--- src/rtl/input_cond.sv ---
// Two-flop synchroniser plus prescaled debounce for slow board status pins.
// Outputs are all registered; change_strb marks any debounced flip in RUN.
module input_cond #(
  parameter int PRESCALE_BITS = 14,
  parameter int STABLE_COUNT  = 4
) (
  input  logic       wb_clk_i,
  input  logic       wb_rst_i,
  input  logic [3:0] user_dip_i,
  input  logic [3:0] config_dip_i,
  input  logic       mmc_wp_i,
  input  logic       mmc_cdetect_i,
  input  logic       flash_busy_n_i,
  output logic [3:0] user_dip,
  output logic [3:0] config_dip,
  output logic       mmc_wp,
  output logic       mmc_cdetect,
  output logic       flash_busy_n,
  output logic       valid,
  output logic       change_strb
);

  localparam int         NCH     = 11;
  localparam logic [2:0] CNT_MAX = 3'(STABLE_COUNT - 1);
  // flash_busy_n idles high (not busy); every other channel idles low
  localparam logic [NCH-1:0] DEB_RST = {1'b1, 10'b00_0000_0000};

  typedef enum logic [1:0] {
    ST_RESET = 2'd0,
    ST_PRIME = 2'd1,
    ST_RUN   = 2'd2
  } state_t;

  state_t                   st_r;
  state_t                   st_nxt_s;
  logic                     load_s;
  logic [NCH-1:0]           raw_s;
  logic [NCH-1:0]           sync1_r;
  logic [NCH-1:0]           sync2_r;
  logic [PRESCALE_BITS-1:0] pre_r;
  logic                     tick_s;
  logic [2:0]               cnt_r     [NCH];
  logic [2:0]               cnt_nxt_s [NCH];
  logic [NCH-1:0]           deb_r;
  logic [NCH-1:0]           deb_nxt_s;
  logic                     flip_s;
  logic                     flip_r;
  logic                     strb_r;
  logic                     valid_r;

  assign raw_s  = {flash_busy_n_i, mmc_cdetect_i, mmc_wp_i, config_dip_i, user_dip_i};
  assign tick_s = &pre_r;

  // Control FSM: RESET -> PRIME, PRIME waits for the first tick to load deb
  always_comb begin
    st_nxt_s = st_r;
    load_s   = 1'b0;
    case (st_r)
      ST_RESET: st_nxt_s = ST_PRIME;
      ST_PRIME: begin
        if (tick_s) begin
          st_nxt_s = ST_RUN;
          load_s   = 1'b1;
        end else begin
          st_nxt_s = ST_PRIME;
        end
      end
      ST_RUN:   st_nxt_s = ST_RUN;
      default:  st_nxt_s = ST_RESET;
    endcase
  end

  // Per-channel stability counting and debounced value update
  always_comb begin
    deb_nxt_s = deb_r;
    flip_s    = 1'b0;
    for (int i = 0; i < NCH; i++) begin
      cnt_nxt_s[i] = cnt_r[i];
      if (load_s) begin
        deb_nxt_s[i] = sync2_r[i];
        cnt_nxt_s[i] = 3'd0;
      end else if (st_r != ST_RUN) begin
        cnt_nxt_s[i] = 3'd0;
      end else if (sync2_r[i] == deb_r[i]) begin
        cnt_nxt_s[i] = 3'd0;
      end else if (!tick_s) begin
        cnt_nxt_s[i] = cnt_r[i];
      end else if (cnt_r[i] == CNT_MAX) begin
        deb_nxt_s[i] = sync2_r[i];
        cnt_nxt_s[i] = 3'd0;
        flip_s       = 1'b1;
      end else begin
        cnt_nxt_s[i] = cnt_r[i] + 3'd1;
      end
    end
  end

  // State, synchroniser, prescaler, counters and output registers
  always_ff @(posedge wb_clk_i) begin
    if (wb_rst_i) begin
      st_r    <= ST_RESET;
      sync1_r <= '0;
      sync2_r <= '0;
      pre_r   <= '0;
      deb_r   <= DEB_RST;
      flip_r  <= 1'b0;
      strb_r  <= 1'b0;
      valid_r <= 1'b0;
      for (int i = 0; i < NCH; i++) begin
        cnt_r[i] <= 3'd0;
      end
    end else begin
      st_r    <= st_nxt_s;
      sync1_r <= raw_s;
      sync2_r <= sync1_r;
      pre_r   <= pre_r + PRESCALE_BITS'(1);
      deb_r   <= deb_nxt_s;
      // strobe lags the deb update by one clock
      flip_r  <= flip_s;
      strb_r  <= flip_r;
      valid_r <= valid_r | load_s;
      for (int i = 0; i < NCH; i++) begin
        cnt_r[i] <= cnt_nxt_s[i];
      end
    end
  end

  assign user_dip     = deb_r[3:0];
  assign config_dip   = deb_r[7:4];
  assign mmc_wp       = deb_r[8];
  assign mmc_cdetect  = deb_r[9];
  assign flash_busy_n = deb_r[10];
  assign valid        = valid_r;
  assign change_strb  = strb_r;

endmodule

--- config.mk ---
export PLATFORM = asap7
export DESIGN_NAME = input_cond
export DESIGN_NICKNAME = d
export VERILOG_FILES = /design/src/rtl/input_cond.sv
export SDC_FILE = /design/constraint.sdc
export NUM_CORES = 1
export LEC_CHECK = 0
export BUFFER_PORTS_ARGS = -buffer_cell BUFx2_ASAP7_75t_R
export CORE_ASPECT_RATIO = 1.2
export CORE_MARGIN = 1
export CORE_UTILIZATION = 50
export CORNER = BC
export CTS_CLUSTER_DIAMETER = 20
export DETAILED_ROUTE_END_ITERATION = 8
export PLACE_DENSITY = 0.75
export SLEW_MARGIN = 20
export SYNTH_ARGS = -nofsm -noshare
export SYNTH_HDL_FRONTEND = slang
export SYNTH_SLANG_ARGS = --single-unit
export TNS_END_PERCENT = 20
--- constraint.sdc ---
# times in ps, capacitances in fF
create_clock -name wb_clk_i -period 280 [get_ports wb_clk_i]
set_clock_uncertainty 5 [all_clocks]
set_input_delay 56 -clock wb_clk_i [delete_from_list [all_inputs] [get_ports wb_clk_i]]
set_output_delay 56 -clock wb_clk_i [all_outputs]
set_load 1 [all_outputs]
--- asap7_excerpts/config.mk ---
# Excerpt of asap7/config.mk
# A value set with ?= is a default, which the design's own settings replace.
export DONT_USE_CELLS          = *x1p*_ASAP7* *xp*_ASAP7*
export DONT_USE_CELLS          += SDF* ICG*
export MIN_ROUTING_LAYER       ?= M2
export MIN_CLK_ROUTING_LAYER   ?= M4
export MAX_ROUTING_LAYER       ?= M7
--- asap7_excerpts/tech.lef ---
# Excerpt of asap7/lef/asap7_tech_1x_201209.lef
LAYER M2
  TYPE ROUTING ;
  DIRECTION HORIZONTAL ;
  WIDTH 0.018 ;
  PITCH 0.045 0.036 ;
END M2
LAYER M3
  TYPE ROUTING ;
  DIRECTION VERTICAL ;
  PITCH 0.036 ;
  WIDTH 0.018 ;
END M3
LAYER M4
  TYPE ROUTING ;
  DIRECTION HORIZONTAL ;
  PITCH 0.048 ;
  WIDTH 0.024 ;
END M4
LAYER M5
  TYPE ROUTING ;
  DIRECTION VERTICAL ;
  PITCH 0.048 ;
  WIDTH 0.024 ;
END M5
LAYER M6
  TYPE ROUTING ;
  DIRECTION HORIZONTAL ;
  PITCH 0.064 ;
  WIDTH 0.032 ;
END M6
LAYER M7
  TYPE ROUTING ;
  DIRECTION VERTICAL ;
  PITCH 0.064 ;
  WIDTH 0.032 ;
  TYPE ROUTING ;
  DIRECTION VERTICAL ;
END M7
# Excerpt of asap7/lef/asap7sc7p5t_28_R_1x_220121a.lef
SITE asap7sc7p5t
  CLASS CORE ;
  SIZE 0.054 BY 0.270 ;
END asap7sc7p5t
--- asap7_excerpts/setRC.tcl ---
# Excerpt of asap7/setRC.tcl
# Resistance in kohm and capacitance in fF, per um of wire. Final timing uses extracted values instead.
set_layer_rc -layer M2 -resistance 4.62311E-02 -capacitance 1.84542E-01
set_layer_rc -layer M3 -resistance 3.63251E-02 -capacitance 1.53955E-01
set_layer_rc -layer M4 -resistance 2.03083E-02 -capacitance 1.89434E-01
set_layer_rc -layer M5 -resistance 1.93005E-02 -capacitance 1.71593E-01
set_layer_rc -layer M6 -resistance 1.18619E-02 -capacitance 1.76146E-01
set_layer_rc -layer M7 -resistance 1.25311E-02 -capacitance 1.47030E-01
set_wire_rc -signal -resistance 3.23151E-02 -capacitance 1.73323E-01
set_wire_rc -clock -resistance 5.13971E-02 -capacitance 1.44549E-01
--- asap7_excerpts/cells.lib ---
/* An excerpt, not the whole library; the values are those that the flow read. It holds, for a
   selection of cell families, the type with the most instances after synthesis (run 1). It also
   covers part of the worst setup path after synthesis (run 1). Delay tables are given for some arcs
   of that path. The other tables are samples, cut to their first index points. Units and nominal
   conditions, the same in each file, are given once. Other cells, attributes and tables are
   omitted. */
/* asap7/lib/NLDM/asap7sc7p5t_INVBUF_RVT_FF_nldm_220122.lib.gz */
library (asap7sc7p5t_INVBUF_RVT_FF_nldm_211120) {
  delay_model : table_lookup;
  capacitive_load_unit (1,ff);
  leakage_power_unit : "1pW";
  time_unit : "1ps";
  voltage_unit : "1V";
  nom_temperature : 0;
  nom_voltage : 0.77;
  operating_conditions (PVT_0P77V_0C) {
    process : 1;
    temperature : 0;
    voltage : 0.77;
  }
  cell (INVx1_ASAP7_75t_R) {
    area : 0.04374;
    leakage_power () {
      value : 32.6162;
    }
    pin (Y) {
      direction : output;
      function : "!A";
      max_capacitance : 46.08;
    }
    pin (A) {
      direction : input;
      capacitance : 0.683716;
    }
  }
}
/* asap7/lib/NLDM/asap7sc7p5t_SIMPLE_RVT_FF_nldm_211120.lib.gz */
library (asap7sc7p5t_SIMPLE_RVT_FF_nldm_250407) {
  lu_table_template (delay_template_7x7) {
    variable_1 : input_net_transition;
    variable_2 : total_output_net_capacitance;
  }
  cell (AND2x2_ASAP7_75t_R) {
    area : 0.08748;
    cell_leakage_power : 91.3895;
    leakage_power () {
      value : 91.3895;
    }
    pin (Y) {
      direction : output;
      function : "(A * B)";
      max_capacitance : 92.16;
    }
    pin (A) {
      direction : input;
      capacitance : 0.565527;
    }
    pin (B) {
      direction : input;
      capacitance : 0.577011;
    }
  }
  cell (OR4x1_ASAP7_75t_R) {
    area : 0.10206;
    pin (Y) {
      direction : output;
      function : "(A) + (B) + (C) + (D)";
      max_capacitance : 46.08;
      timing () {
        related_pin : "A";
        timing_sense : positive_unate;
        timing_type : combinational;
        cell_fall (delay_template_7x7) {
          index_1 ("5, 10, 20, 40, 80, 160, 320");
          index_2 ("0.72, 1.44, 2.88, 5.76, 11.52, 23.04, 46.08");
          values ( \
            "21.6998, 24.5747, 29.284, 37.2037, 51.3206, 78.2612, 131.569", \
            "22.7491, 25.6279, 30.3266, 38.2458, 52.3677, 79.3021, 132.608", \
            "25.4538, 28.3186, 33.0125, 40.9382, 55.0602, 81.9959, 135.314", \
            "30.3312, 33.297, 38.0753, 46.0905, 60.2347, 87.1943, 140.498", \
            "37.6556, 40.5978, 45.3613, 53.4889, 67.9403, 95.1434, 148.431", \
            "48.9856, 52.0806, 56.9736, 65.1252, 79.5009, 106.748, 160.398", \
            "67.2928, 70.6477, 75.931, 84.2752, 98.6505, 125.812, 179.486" \
          );
        }
      }
    }
    pin (A) {
      direction : input;
      capacitance : 0.65693;
    }
    pin (B) {
      direction : input;
      capacitance : 0.613645;
    }
    pin (C) {
      direction : input;
      capacitance : 0.612334;
    }
    pin (D) {
      direction : input;
      capacitance : 0.630443;
    }
  }
}
/* asap7/lib/NLDM/asap7sc7p5t_SEQ_RVT_FF_nldm_220123.lib */
library (asap7sc7p5t_SEQ_RVT_FF_nldm_220123) {
  lu_table_template (delay_template_7x7) {
    variable_1 : input_net_transition;
    variable_2 : total_output_net_capacitance;
  }
  power_lut_template (passive_power_template_7x1) {
    variable_1 : input_transition_time;
  }
  cell (DFFHQNx1_ASAP7_75t_R) {
    area : 0.2916;
    leakage_power () {
      value : 150.698;
    }
    pin (QN) {
      direction : output;
      function : "IQN";
      max_capacitance : 46.08;
      timing () {
        related_pin : "CLK";
        timing_sense : non_unate;
        timing_type : rising_edge;
        cell_fall (delay_template_7x7) {
          index_1 ("5, 10, 20, 40, 80, 160, 320");
          index_2 ("0.72, 1.44, 2.88, 5.76, 11.52, 23.04, 46.08");
          values ( \
            "32.221, 35.789, 41.5655, 50.4255, 65.2031, 92.4605, 145.878", \
            "33.746, 37.3171, 43.095, 51.954, 66.7169, 93.9906, 147.409", \
            "36.461, 40.0331, 45.8049, 54.6668, 69.46, 96.7046, 150.123", \
            "40.3932, 43.9543, 49.7248, 58.5865, 73.3693, 100.627, 154.045", \
            "45.564, 49.1282, 54.8955, 63.7651, 78.5317, 105.809, 159.231", \
            "52.3004, 55.8437, 61.6145, 70.4879, 85.2735, 112.537, 165.966", \
            "60.604, 64.1543, 69.9242, 78.7897, 93.5819, 120.861, 174.31" \
          );
        }
      }
    }
    pin (CLK) {
      direction : input;
      capacitance : 0.52201;
      internal_power () {
        when : "(!D * !QN)";
        fall_power (passive_power_template_7x1) {
          index_1 ("5, 10");
          values ( \
            "0.729938, 0.724046" \
          );
        }
      }
    }
    pin (D) {
      direction : input;
      capacitance : 0.62135;
    }
    ff (IQN,IQNN) {
      clocked_on : "CLK";
      next_state : "!D";
    }
  }
}
Word level (Yosys, flattened, before mapping)
Memories as Yosys holds them, arrays and structs flattened.
Cells that the tools add are included.
- register bits after elaboration: 52
- RAM bits: 33
- input bits: 13
- memories: 1
- add/subtract/negate cells: 12
- equal/unequal tests: 37
- muxes and demuxes: 183
- bitwise operators: 12
- reductions and logical operators: 25
- memory list (memory ; depth ; width ; rd ports ; clocked after memory_dff ; wr ports ; RTL line ; source):
    cnt_r ; 11 ; 3 ; 11 ; 0 ; 11 ; 42 ; logic [2:0] cnt_r [NCH];
- operator list (operator ; number):
    two-way mux 3 bit ; 66
    two-way mux 1 bit ; 115
    AND reduction 4 bit ; 11
    adder 3 x 1 -> 3 bit, second input constant ; 11
    equality test 3 x 2 -> 1 bit, second input constant ; 11
    inequality test 2 bit, second input constant ; 13
    nonzero test 2 bit ; 12
    adder 14 x 1 -> 14 bit, second input constant ; 1
    AND reduction 14 bit ; 1
    bitwise OR 1 bit ; 12
    equality test 1 bit ; 11
    one-hot mux 2 bit (3 select lines) ; 1
    equality test 2 x 1 -> 1 bit, second input constant ; 1
    equality test 2 bit, second input constant ; 1
    zero test 2 bit ; 1
    two-way mux 2 bit ; 1

Logic depth before layout (Yosys ltp)
Gate-level depths: netlist (run 1).
- depth after elaboration: 56
- mapped depth: 8
- mapped depth without buffers: 5

Worst setup path after synthesis (run 1)
Ideal clock, no wire load.
- path kind: reg-to-reg
- from: reg pre_r[0]
- to: mem cnt_r[4][1]
- library setup time: 15.2 ps
- arrival time: 205.2 ps
- path slack: 54.6 ps
- cell stages (with the launch flop): 9
- buffers on the path: 3
- clock period less this slack: 225.4 ps
- cells stage by stage: DFFHQNx1 > OR4x1 > BUFx6f > OR3x1 > BUFx6f > OR3x2 > BUFx6f > OAI21x1 > AND3x2
- RTL lines (element ; RTL line ; source):
    start, declared ; 40 ; logic [PRESCALE_BITS-1:0] pre_r;
    start signal, assigned ; 116 ; pre_r <= pre_r + PRESCALE_BITS'(1);
    end, declared ; 42 ;

Cells and area after synthesis (run 1), for the excerpt's cell types
- cells by type (cell type ; number ; area (um^2)):
    DFFHQNx1 ; 85 ; 24.786
    AND2x2 ; 41 ; 3.587
    INVx1 ; 29 ; 1.268
    OR4x1 ; 5 ; 0.510
    types not in the excerpt (22) ; 196 ; 21.054
    total ; 356 ; 51.205

Slew, load and delay along the worst setup path after synthesis (run 1)
Ideal clock, no wire load.
- path kind: reg-to-reg
- clock arrival at the launching flip-flop: 0.0 ps
- arcs (cell type ; pins ; edge in and out ; slew at the input (ps) ; fanout ; load (fF) ; arc delay (ps)):
    DFFHQNx1 ; CLK->QN ; rise->fall ; 0.0 ; 5 ; 4.08 ; 43.7
    OR4x1 ; A->Y ; fall->fall ; 30.4 ; 1 ; 1.33 ; 30.5
    BUFx6f ; A->Y ; fall->fall ; 13.4 ; 8 ; 6.61 ; 16.4
    OR3x1 ; A->Y ; fall->fall ; 9.1 ; 1 ; 1.33 ; 21.2
    BUFx6f ; A->Y ; fall->fall ; 11.6 ; 10 ; 6.75 ; 16.0
    OR3x2 ; C->Y ; fall->fall ; 9.2 ; 3 ; 3.49 ; 29.1
    BUFx6f ; A->Y ; fall->fall ; 15.4 ; 10 ; 10.29 ; 18.8
    OAI21x1 ; A2->Y ; fall->rise ; 12.3 ; 1 ; 0.65 ; 9.0
    AND3x2 ; C->Y ; rise->rise ; 14.7 ; 1 ; 0.62 ; 20.5
- arrival time: 205.2 ps
- data required time: 259.8 ps
- path slack: 54.6 ps

==> reports/summary.txt, run 1 <==
post-synthesis cell count: 356
fin crit period: 231 ps
DP HPWL: 531 microns
first-pass GRT wire length: 1.24 mm
Core Area: 99.1 sq um
sum of negative setup slack: 0 ps
hold depth: 2
Post-CTS Setup Inserts: 0
Skew-Pair Late Insertion Delay: 47 ps
worst relative slew slack: 66.7%
Die W: 11.2 microns
ANT nets after route: 0
critical path fanouts, max: 12
top post-synthesis cells by area: DFFHQNx1 (48%), AND2x2 (7.0%), XOR2x2 (6.9%)
gpl congestion: 0.503
hold crit path type: in -> reg
die area: 147 sq um
worst endpoint required time: 315 ps
VDD IR-drop max: 4.27 mV
post-layout util: 57.1%
wire length on M4: 44 microns
total CTS buffers: 9
Syn Std Cell Area: 51.2 sq um
gr ovfl total: 0
clock sink count: 85
Die Y: 13.1 microns
vias in the first global route: 2,841
max-cap violations: 0
share of cells above drive strength 1: 39.4%
syn avg cell area: 0.144 sq um
share of the synthesized area in the top cell type: 48.4%
PostCTS Resize Cnt: 0
# setup viols final: 0
initial core utilization: 51.6%
Worst Hold Launch: user_dip_i[2]
Post-DP Area: 54.5 sq um
vias: 2,958
post-synth cell types: 26
r2r startpoint: pre_r[0]$_SDFF_PP0_
FF-to-FF setup slack: 49 ps
area leader, netlist: DFFHQNx1
Tightest Pin Transition: 107 ps
DRT iter0 DRCs: 47
Pre-antenna DRT Iters: 3
drt wl/cell: 1.60 microns
row count: 40
area grow syn2layout: 10.6%
# hold bufs at CTS: 0
io pins: 26
diode count: 0
top cells by count, synth: DFFHQNx1 (85), AND2x2 (41), AND3x1 (33)
H-tree Lvls: 3
M2 WL: 305 microns
vias per cell: 6.32
cell with the most instances after synthesis: DFFHQNx1
I/O Buffers: 25
main flop type after synthesis: DFFHQNx1
Final nets: 396
Seq/Total Area, Yosys: 48.4%
RR Endpoint: cnt_r[1][0]$_SDFFE_PP0P_
synthesized flop and latch total: 85
Setup Slack @ Placement: 49.3 ps
drt total wl: 749 microns
RSZ-0062 raised after global routing: no
Reg clk slew, reported paths: 19 ps
async set-or-reset flop fraction in the synthesized netlist: 0%
Crit Path Category: reg -> reg
CP Launch Type: flip-flop
status: complete, no violations
post-route cell area: 56.6 sq um
Max Slew Vio Count: 0
max frequency: 4330 MHz
cells on worst reg2reg path: 5
Power Density: 14,700 mW/mm^2
gr usage total: 6.75%
drt drc: 0
WHS Endpoint: sync1_r[2]$_SDFF_PP0_
CTS root buffer: BUFx4
Mapped Nets: 369
Ys Warns: 1
CTS tree: built
Clock Tree Buf Depth: 2
period utilisation layout: 82.5%
largest net degree at the start of global routing: 37
M3 Wirelength: 370 microns
Worst Setup End Kind: flip-flop
P_leak: 35.9 nW
CP arrival: 266 ps
Hold Fails Final Rpt: 0
Setup WS post-layout: 48.9 ps
[critical path: stages, from the launching register on]
cell,delay [ps]
DFFHQNx1,50
OR4x1,37
OR3x1,42
OR3x2,50
NAND2x1,14
AND3x2,21
[how the worst max path moves through the flow]
stage	startpoint	to	slack, ps
after floorplan	pre_r[0]$_SDFF_PP0_	cnt_r[4][1]$_SDFFE_PP0P_	55
after global placement	pre_r[4]$_SDFF_PP0_	cnt_r[6][1]$_SDFFE_PP0P_	52
after detailed placement	pre_r[4]$_SDFF_PP0_	cnt_r[10][0]$_SDFFE_PP0P_	49
after CTS	pre_r[0]$_SDFF_PP0_	cnt_r[10][0]$_SDFFE_PP0P_	52
after global routing	pre_r[4]$_SDFF_PP0_	cnt_r[0][0]$_SDFFE_PP0P_	46
final	pre_r[0]$_SDFF_PP0_	cnt_r[1][0]$_SDFFE_PP0P_	49
[metal layers]
metal	share of wire (%)	vias to the layer above	track usage (%)
M6	0	0	0
M3	49	121	13.5
M1	-	1235	-
M5	3.7	0	3.48
M7	0	-	0
M2	41	1569	14.6
M4	5.9	33	1.61
[per-stage QoR]
| step | power, W | instances | hold slack (ps) |
|---|---|---|---|
| after global routing | 0.000852 | 468 | 10.5 |
| final | 0.000835 | 468 | 13.3 |
| after floorplan | 0.000506 | 356 | 27.7 |
| after global placement | 0.000511 | 452 | 27.9 |
| after detailed placement | 0.000512 | 452 | 28.1 |
| after CTS | 0.000838 | 468 | 12.1 |
[layout make-up]
cell class	count	area, sq um
Tap cell	80	2.33
Timing Repair Buffer	30	2.26
Inverter	29	1.27
Clock inverter	1	0.0729
Sequential cell	85	24.8
Clock buffer	15	2.04
Fill cell	503	42.5
Multi-Input combinational cell	228	23.9
[kinds of logic (layout without fill, tap and decap cells)]
kind of cell / count (synthesis) / count (layout) / synth area share (%)
xor+xnor: 27 / 27 / 8.46
buf+inv: 43 / 75 / 4.98
flops: 85 / 85 / 48.4
compound gates: 43 / 43 / 8.83
simple gates: 158 / 158 / 29.3
[power by group]
part           leakage, nW  internal [W]  total (W)  switching [W]
Sequential            13.9      0.000461   0.000467     0.00000603
Clock                 1.78      0.000187   0.000340       0.000153
Combinational         20.2     0.0000146  0.0000273      0.0000127
[cell usage in the layout, fill, tap and decap left out, types with 7 or more instances in the layout]
cell type / instances
NOR2x1: 25
AND3x2: 9
OR4x2: 7
BUFx4: 9
XOR2x2: 22
BUFx2: 26
NAND3x1: 7
DFFHQNx1: 85
AND2x2: 41
AND3x1: 33
AO21x1: 15
INVx1: 29
OAI21x1: 9
NAND2x1: 17
OA211x2: 15
[sequential cells by signal (all words and copies together), names as in the netlist]
register	cells
cnt_r	33
pre_r	14
deb_r	11
sync1_r	11
sync2_r	11
st_r	2
change_strb	1
flip_r	1
valid	1
(Power assumes the default switching activity.)
==> run 2: changes to the inputs <==
--- a/config.mk
+++ b/config.mk
@@ -5,6 +5,7 @@
 export SDC_FILE = /design/constraint.sdc
 export NUM_CORES = 1
 export LEC_CHECK = 0
+export ABC_AREA = 1
 export BUFFER_PORTS_ARGS = -buffer_cell BUFx2_ASAP7_75t_R
 export CORE_ASPECT_RATIO = 1.2
 export CORE_MARGIN = 1
==> constraint.sdc (replaced) <==
# times in ps, capacitances in fF
create_clock -name wb_clk_i -period 220 [get_ports wb_clk_i]
set_clock_uncertainty 5 [all_clocks]
set_input_delay 44 -clock wb_clk_i [delete_from_list [all_inputs] [get_ports wb_clk_i]]
set_output_delay 44 -clock wb_clk_i [all_outputs]
set_load 1 [all_outputs]
==> run 2 against run 1 <==
Effect of this change: clock power is 11% higher; area after synthesis is 8.9% higher; final area is 12% higher; die area is 7.4% higher; critical path depth is 4 higher; first-iteration DRC count is 6.4% higher; via count is 11% higher; cell count is 24% higher; largest cell class is now multi-input gates.
==> reports/summary.txt, run 2 <==
status: complete, no violations
main combinational cell family by area after synthesis: simple AND/OR/NAND/NOR gates
CTS root buffer: BUFx4
vias: 3,282
clock sink count: 85
Tightest Pin Transition: 85.4 ps
row count: 42
gr ovfl total: 0
vias per cell: 5.65
gpl congestion: 0.559
RSZ-0062 raised after global routing: no
post-synthesis simple-gate area fraction: 30.9%
Seq/Total Area, Yosys: 44.4%
Pre-antenna DRT Iters: 4
VDD IR-drop max: 5.66 mV
DP HPWL: 618 microns
gr usage total: 6.92%
initial core utilization: 51.2%
area grow syn2layout: 13.9%
fin crit period: 214 ps
synthesized flop and latch total: 85
Mapped Nets: 449
M2 WL: 337 microns
cell with the most instances after synthesis: DFFHQNx1
wire length on M4: 42 microns
Seq pwr share: 58.6%
drt total wl: 824 microns
Die W: 11.6 microns
M3 Wirelength: 421 microns
CP Launch Type: flip-flop
Comb pwr share: 3.9%
Max Slew Vio Count: 0
Worst Setup End Kind: flip-flop
top post-synthesis cells by area: DFFHQNx1 (44%), NOR2x1 (7.2%), AND2x2 (6.3%)
most frequent cells in the layout: DFFHQNx1 (85), INVx1 (79), NOR2x1 (46)
Compound-Gate Fraction of Synth Area: 13.1%
largest net degree at the start of global routing: 27
Final nets: 506
Die Y: 13.6 microns
Clock Tree Buf Depth: 2
die area: 158 sq um
share of cells above drive strength 1: 30.4%
Hold Fails Final Rpt: 0
worst relative slew slack: 73.3%
area leader, netlist: DFFHQNx1
clock power share: 37.4%
max FFs per register: 33
Ys Warns: 1
commonest non-fill, non-tap cell in the layout: DFFHQNx1
fillers: 565
period utilisation layout: 97.4%
drt drc: 0
max layer used: M5
top flop regs: cnt_r: 33 flops, pre_r: 14 flops
share of the synthesized area in the top cell type: 44.4%
adder-cell area share of the yosys netlist: 0%
ANT nets after route: 0
io pins: 26
sw power: 0.000230 W
Power Density: 15,900 mW/mm^2
# setup viols final: 0
total CTS buffers: 9
Syn Std Cell Area: 55.8 sq um
CP arrival: 248 ps
drt wl/cell: 1.42 microns
async set-or-reset flop fraction in the synthesized netlist: 0%
DRT iter0 DRCs: 50
post-synth cell types: 24
first-pass GRT wire length: 1.40 mm
Core Area: 109 sq um
sum of negative setup slack: 0 ps
top cells by count, synth: DFFHQNx1 (85), INVx1 (79), NOR2x1 (46)
switching part of the total: 22.8%
Skew-Pair Late Insertion Delay: 48 ps
diode count: 0
max frequency: 4670 MHz
hold crit path type: in -> reg
Crit Path Category: reg -> reg
xor/xnor share of the synthesized area: 3.16%
Biggest register: cnt_r
post-synthesis cell count: 436
worst endpoint required time: 254 ps
max-cap violations: 0
critical path fanouts, max: 8
post-layout util: 58.3%
H-tree Lvls: 3
CTS tree: built
vias in the first global route: 3,337
syn avg cell area: 0.128 sq um
P_int: 0.000779 W
main flop type after synthesis: DFFHQNx1
I/O Buffers: 25
Reg clk slew, reported paths: 20 ps
P_leak: 40.6 nW
## run 2: cell count changes after synthesis, moves of 5 or more
cell,change
NOR2x1,+21
OA21x2,+8
NAND2x1,+23
INVx1,+50
NAND2x2,+8
XNOR2x2,-5
XOR2x2,-11
AOI21x1,+26
OAI21x1,+6
NAND3x1,-6
OA211x2,-15
AND3x2,-9
OR4x2,-7
## run 2: per-layer routing
| layer | GRT usage, % | vias to the layer above |
|---|---|---|
| M1 | - | 1447 |
| M2 | 14.4 | 1729 |
| M3 | 14.6 | 85 |
| M4 | 1.90 | 21 |
| M5 | 2.86 | 0 |
| M6 | 0 | 0 |
| M7 | 0 | - |
## run 2: timing repair
action,4_1_cts,5_1_grt
resized for setup,0,1
endpoints found under the setup margin,0,10
setup buffers,0,4
endpoints found under the hold margin,11,0
hold buffers,11,0
## run 2: final timing paths
| path | from | endpoint | slack (ps) | depth (start not counted) |
|---|---|---|---|---|
| worst min register to register | sync1_r[4]$_SDFF_PP0_ | sync2_r[4]$_SDFF_PP0_ | 28 | 1 |
| worst max register to register | pre_r[0]$_SDFF_PP0_ | cnt_r[4][1]$_SDFFE_PP0P_ | 6 | 9 |
| worst min-delay path | mmc_cdetect_i | sync1_r[9]$_SDFF_PP0_ | 12 | 3 |
| worst max-delay path | pre_r[0]$_SDFF_PP0_ | cnt_r[4][1]$_SDFFE_PP0P_ | 6 | 9 |
## run 2: power groups by stage
stage                     sequential (W)  combinational (W)  clock (W)
after floorplan                 0.000614          0.0000273          0
after global placement          0.000614          0.0000344          0
after detailed placement        0.000614          0.0000346          0
after CTS                       0.000592          0.0000389   0.000383
after global routing            0.000591          0.0000416   0.000399
final                           0.000592          0.0000396   0.000378
## run 2: cell families (layout without fill, tap and decap cells)
| group | count (synthesis) | after routing |
|---|---|---|
| buffers and inverters | 92 | 153 |
| xor gates and xnor gates | 11 | 11 |
| and+or+nand+nor | 180 | 180 |
| AOI/OAI and AO/OA | 68 | 68 |
| DFF | 85 | 85 |
## run 2: metrics by stage
stage	power [W]	cell area [sq um]	worst slack, ps	hold WS, ps	cells
after floorplan	0.000641	55.8	12.1	27.7	436
after global placement	0.000648	60.6	5.21	27.9	551
after detailed placement	0.000649	60.6	1.78	28.3	551
after CTS	0.00101	63.1	2.21	10.9	577
after global routing	0.00103	63.5	1.18	9.41	581
final	0.00101	63.5	5.72	12.0	581
## run 2: cell type report
type	count	area [sq um]	share of cell area (%)
multi-input cells	259	26.3	41.4
flip-flops and latches	85	24.8	39.0
repair buffers	58	4.69	7.39
inverters	80	3.51	5.53
well taps	84	2.45	3.86
clock buffers	11	1.39	2.18
clock inverters	4	0.365	0.574
## run 2: worst max-delay path: stages (launching register included)
cell and delay, ps:
DFFHQNx1 46, NOR2x2 14, NAND2x2 18, NOR2x2 15
NAND2x2 18, NOR2x2 24, BUFx4f 24, NAND2x2 12
OAI21x1 12, AOI21x1 11
==> run 3: changes to the inputs <==
==> constraint.sdc (replaced) <==
# times in ps, capacitances in fF
create_clock -name wb_clk_i -period 220 [get_ports wb_clk_i]
set_clock_uncertainty 5 [all_clocks]
set_input_delay 33 -clock wb_clk_i [delete_from_list [all_inputs] [get_ports wb_clk_i]]
set_output_delay 33 -clock wb_clk_i [all_outputs]
set_load 1 [all_outputs]
==> run 3 against run 2 <==
Effect of this change: first-iteration DRC count is 4.0% lower; critical endpoint unchanged; critical path type unchanged; cell count is 1.9% higher; clock power hardly changed; hold slack better by 1.0 ps; largest power group unchanged; sequential share of layout area is 0.49 points lower.
==> reports/summary.txt, run 3 (synthesized netlist as in run 2, its figures left out) <==
crit-path cells: NOR2x2 > NAND2x2 > NOR2x2 > NAND2x2 > NOR2x2 > BUFx4f > NAND2x2 > OAI21x1 > AOI21x1
Tightest Pin Transition: 85.7 ps
I/O Buffers: 25
vias in the first global route: 3,349
Skew-Pair Late Insertion Delay: 48 ps
Max Slew Vio Count: 0
gr usage total: 6.93%
sum of negative setup slack: 0 ps
RSZ-0062 raised after global routing: no
io pins: 26
gr ovfl total: 0
row count: 42
Sequential Area: 24.8 sq um
period utilisation layout: 97.4%
drt drc: 0
# setup viols final: 0
ANT nets after route: 0
DP HPWL: 618 microns
largest net degree at the start of global routing: 27
max FFs per register: 33
P_leak: 41.0 nW
die area: 158 sq um
diode count: 0
clock sink count: 85
total CTS buffers: 9
Final nets: 517
max frequency: 4670 MHz
commonest non-fill, non-tap cell in the layout: DFFHQNx1
DRT iter0 DRCs: 48
initial core utilization: 51.2%
Biggest register: cnt_r
CP arrival: 248 ps
wire length on M4: 40 microns
worst endpoint required time: 254 ps
drt wl/cell: 1.42 microns
combined area of the multi-input logic cells: 26.3 sq um
vias per cell: 5.63
top flop regs: cnt_r: 33 flops, pre_r: 14 flops
H-tree Lvls: 3
critical path fanouts, max: 8
CP Launch Type: flip-flop
drt total wl: 838 microns
area grow syn2layout: 15.3%
first-pass GRT wire length: 1.40 mm
max-cap violations: 0
VDD IR-drop max: 5.70 mV
CTS tree: built
CTS root buffer: BUFx4
Die Y: 13.6 microns
Slowest Stage Delay on Critical Path: 46 ps
worst relative slew slack: 73.2%
hold crit path type: in -> reg
fin crit period: 214 ps
Setup Slack @ Placement: 1.78 ps
fillers: 563
Hold Fails Final Rpt: 0
Core Area: 109 sq um
Power Total: 0.00101 W
most frequent cells in the layout: DFFHQNx1 (85), INVx1 (79), BUFx2 (47)
Clock Tree Buf Depth: 2
share of cells above drive strength 1: 31.9%
status: complete, no violations
vias: 3,334
Reg clk slew, reported paths: 20 ps
Crit Path Category: reg -> reg
gpl congestion: 0.559
Pre-antenna DRT Iters: 4
Slowest-stage cell, CP: DFFHQNx1
M2 WL: 343 microns
Worst Setup End Kind: flip-flop
Setup WS post-layout: 5.73 ps
post-route cell area: 64.3 sq um
Die W: 11.6 microns
post-layout util: 59.0%
M3 Wirelength: 429 microns
Power Density: 15,800 mW/mm^2
Post-DP Area: 60.6 sq um
-- run 3: timing repair --
item | CTS | global route
hold buffers | 12 | 10
hold endpoints to repair | 11 | 10
gates resized for setup | 0 | 1
setup buffers | 0 | 4
setup endpoints to repair | 0 | 10
-- run 3: stage by stage --
stage | hold WS (ps) | instances
3_3_place_gp | 27.9 | 551
3_5_place_dp | 28.3 | 551
4_1_cts | 0.0163 | 578
2_1_floorplan | 27.7 | 436
5_1_grt | 10.7 | 592
6_report | 13.0 | 592
-- run 3: cell type report --
| class | instances | area share, % |
|---|---|---|
| clock buffer | 11 | 2.15 |
| clock inverter | 4 | 0.567 |
| sequential | 85 | 38.5 |
| tap | 84 | 3.81 |
| inverter | 80 | 5.46 |
| timing repair buffer | 69 | 8.55 |
| multi-input combinational | 259 | 40.9 |
-- run 3: worst max-delay path, delay by kind of cell, from the launching register on --
| family | cells | cell delay [ps] |
|---|---|---|
| flip-flops | 1 | 46 |
| buffers and inverters | 1 | 24 |
| AND/OR/NAND/NOR | 6 | 100 |
| AO/OA/AOI/OAI | 2 | 24 |
-- run 3: routing by layer --
metal	track usage [%]	vias to the layer above	part of all wire [%]
M1	-	1469	-
M3	14.6	83	51
M2	14.4	1759	41
M7	0	-	0
M5	2.86	0	2.9
M4	1.90	23	4.8
M6	0	0	0
-- run 3: worst paths after layout --
path / startpoint / endpoint / slack [ps] / depth (start not counted)
worst max-delay path: pre_r[0]$_SDFF_PP0_ / cnt_r[4][1]$_SDFFE_PP0P_ / 6 / 9
worst min-delay path: mmc_cdetect_i / sync1_r[9]$_SDFF_PP0_ / 13 / 4
worst max register to register: pre_r[0]$_SDFF_PP0_ / cnt_r[4][1]$_SDFFE_PP0P_ / 6 / 9
worst min register to register: sync1_r[4]$_SDFF_PP0_ / sync2_r[4]$_SDFF_PP0_ / 28 / 1
-- run 3: power by group --
group | internal (W) | switching [W]
Clock | 0.000172 | 0.000207
Sequential | 0.000586 | 0.00000599
Combinational | 0.0000244 | 0.0000195
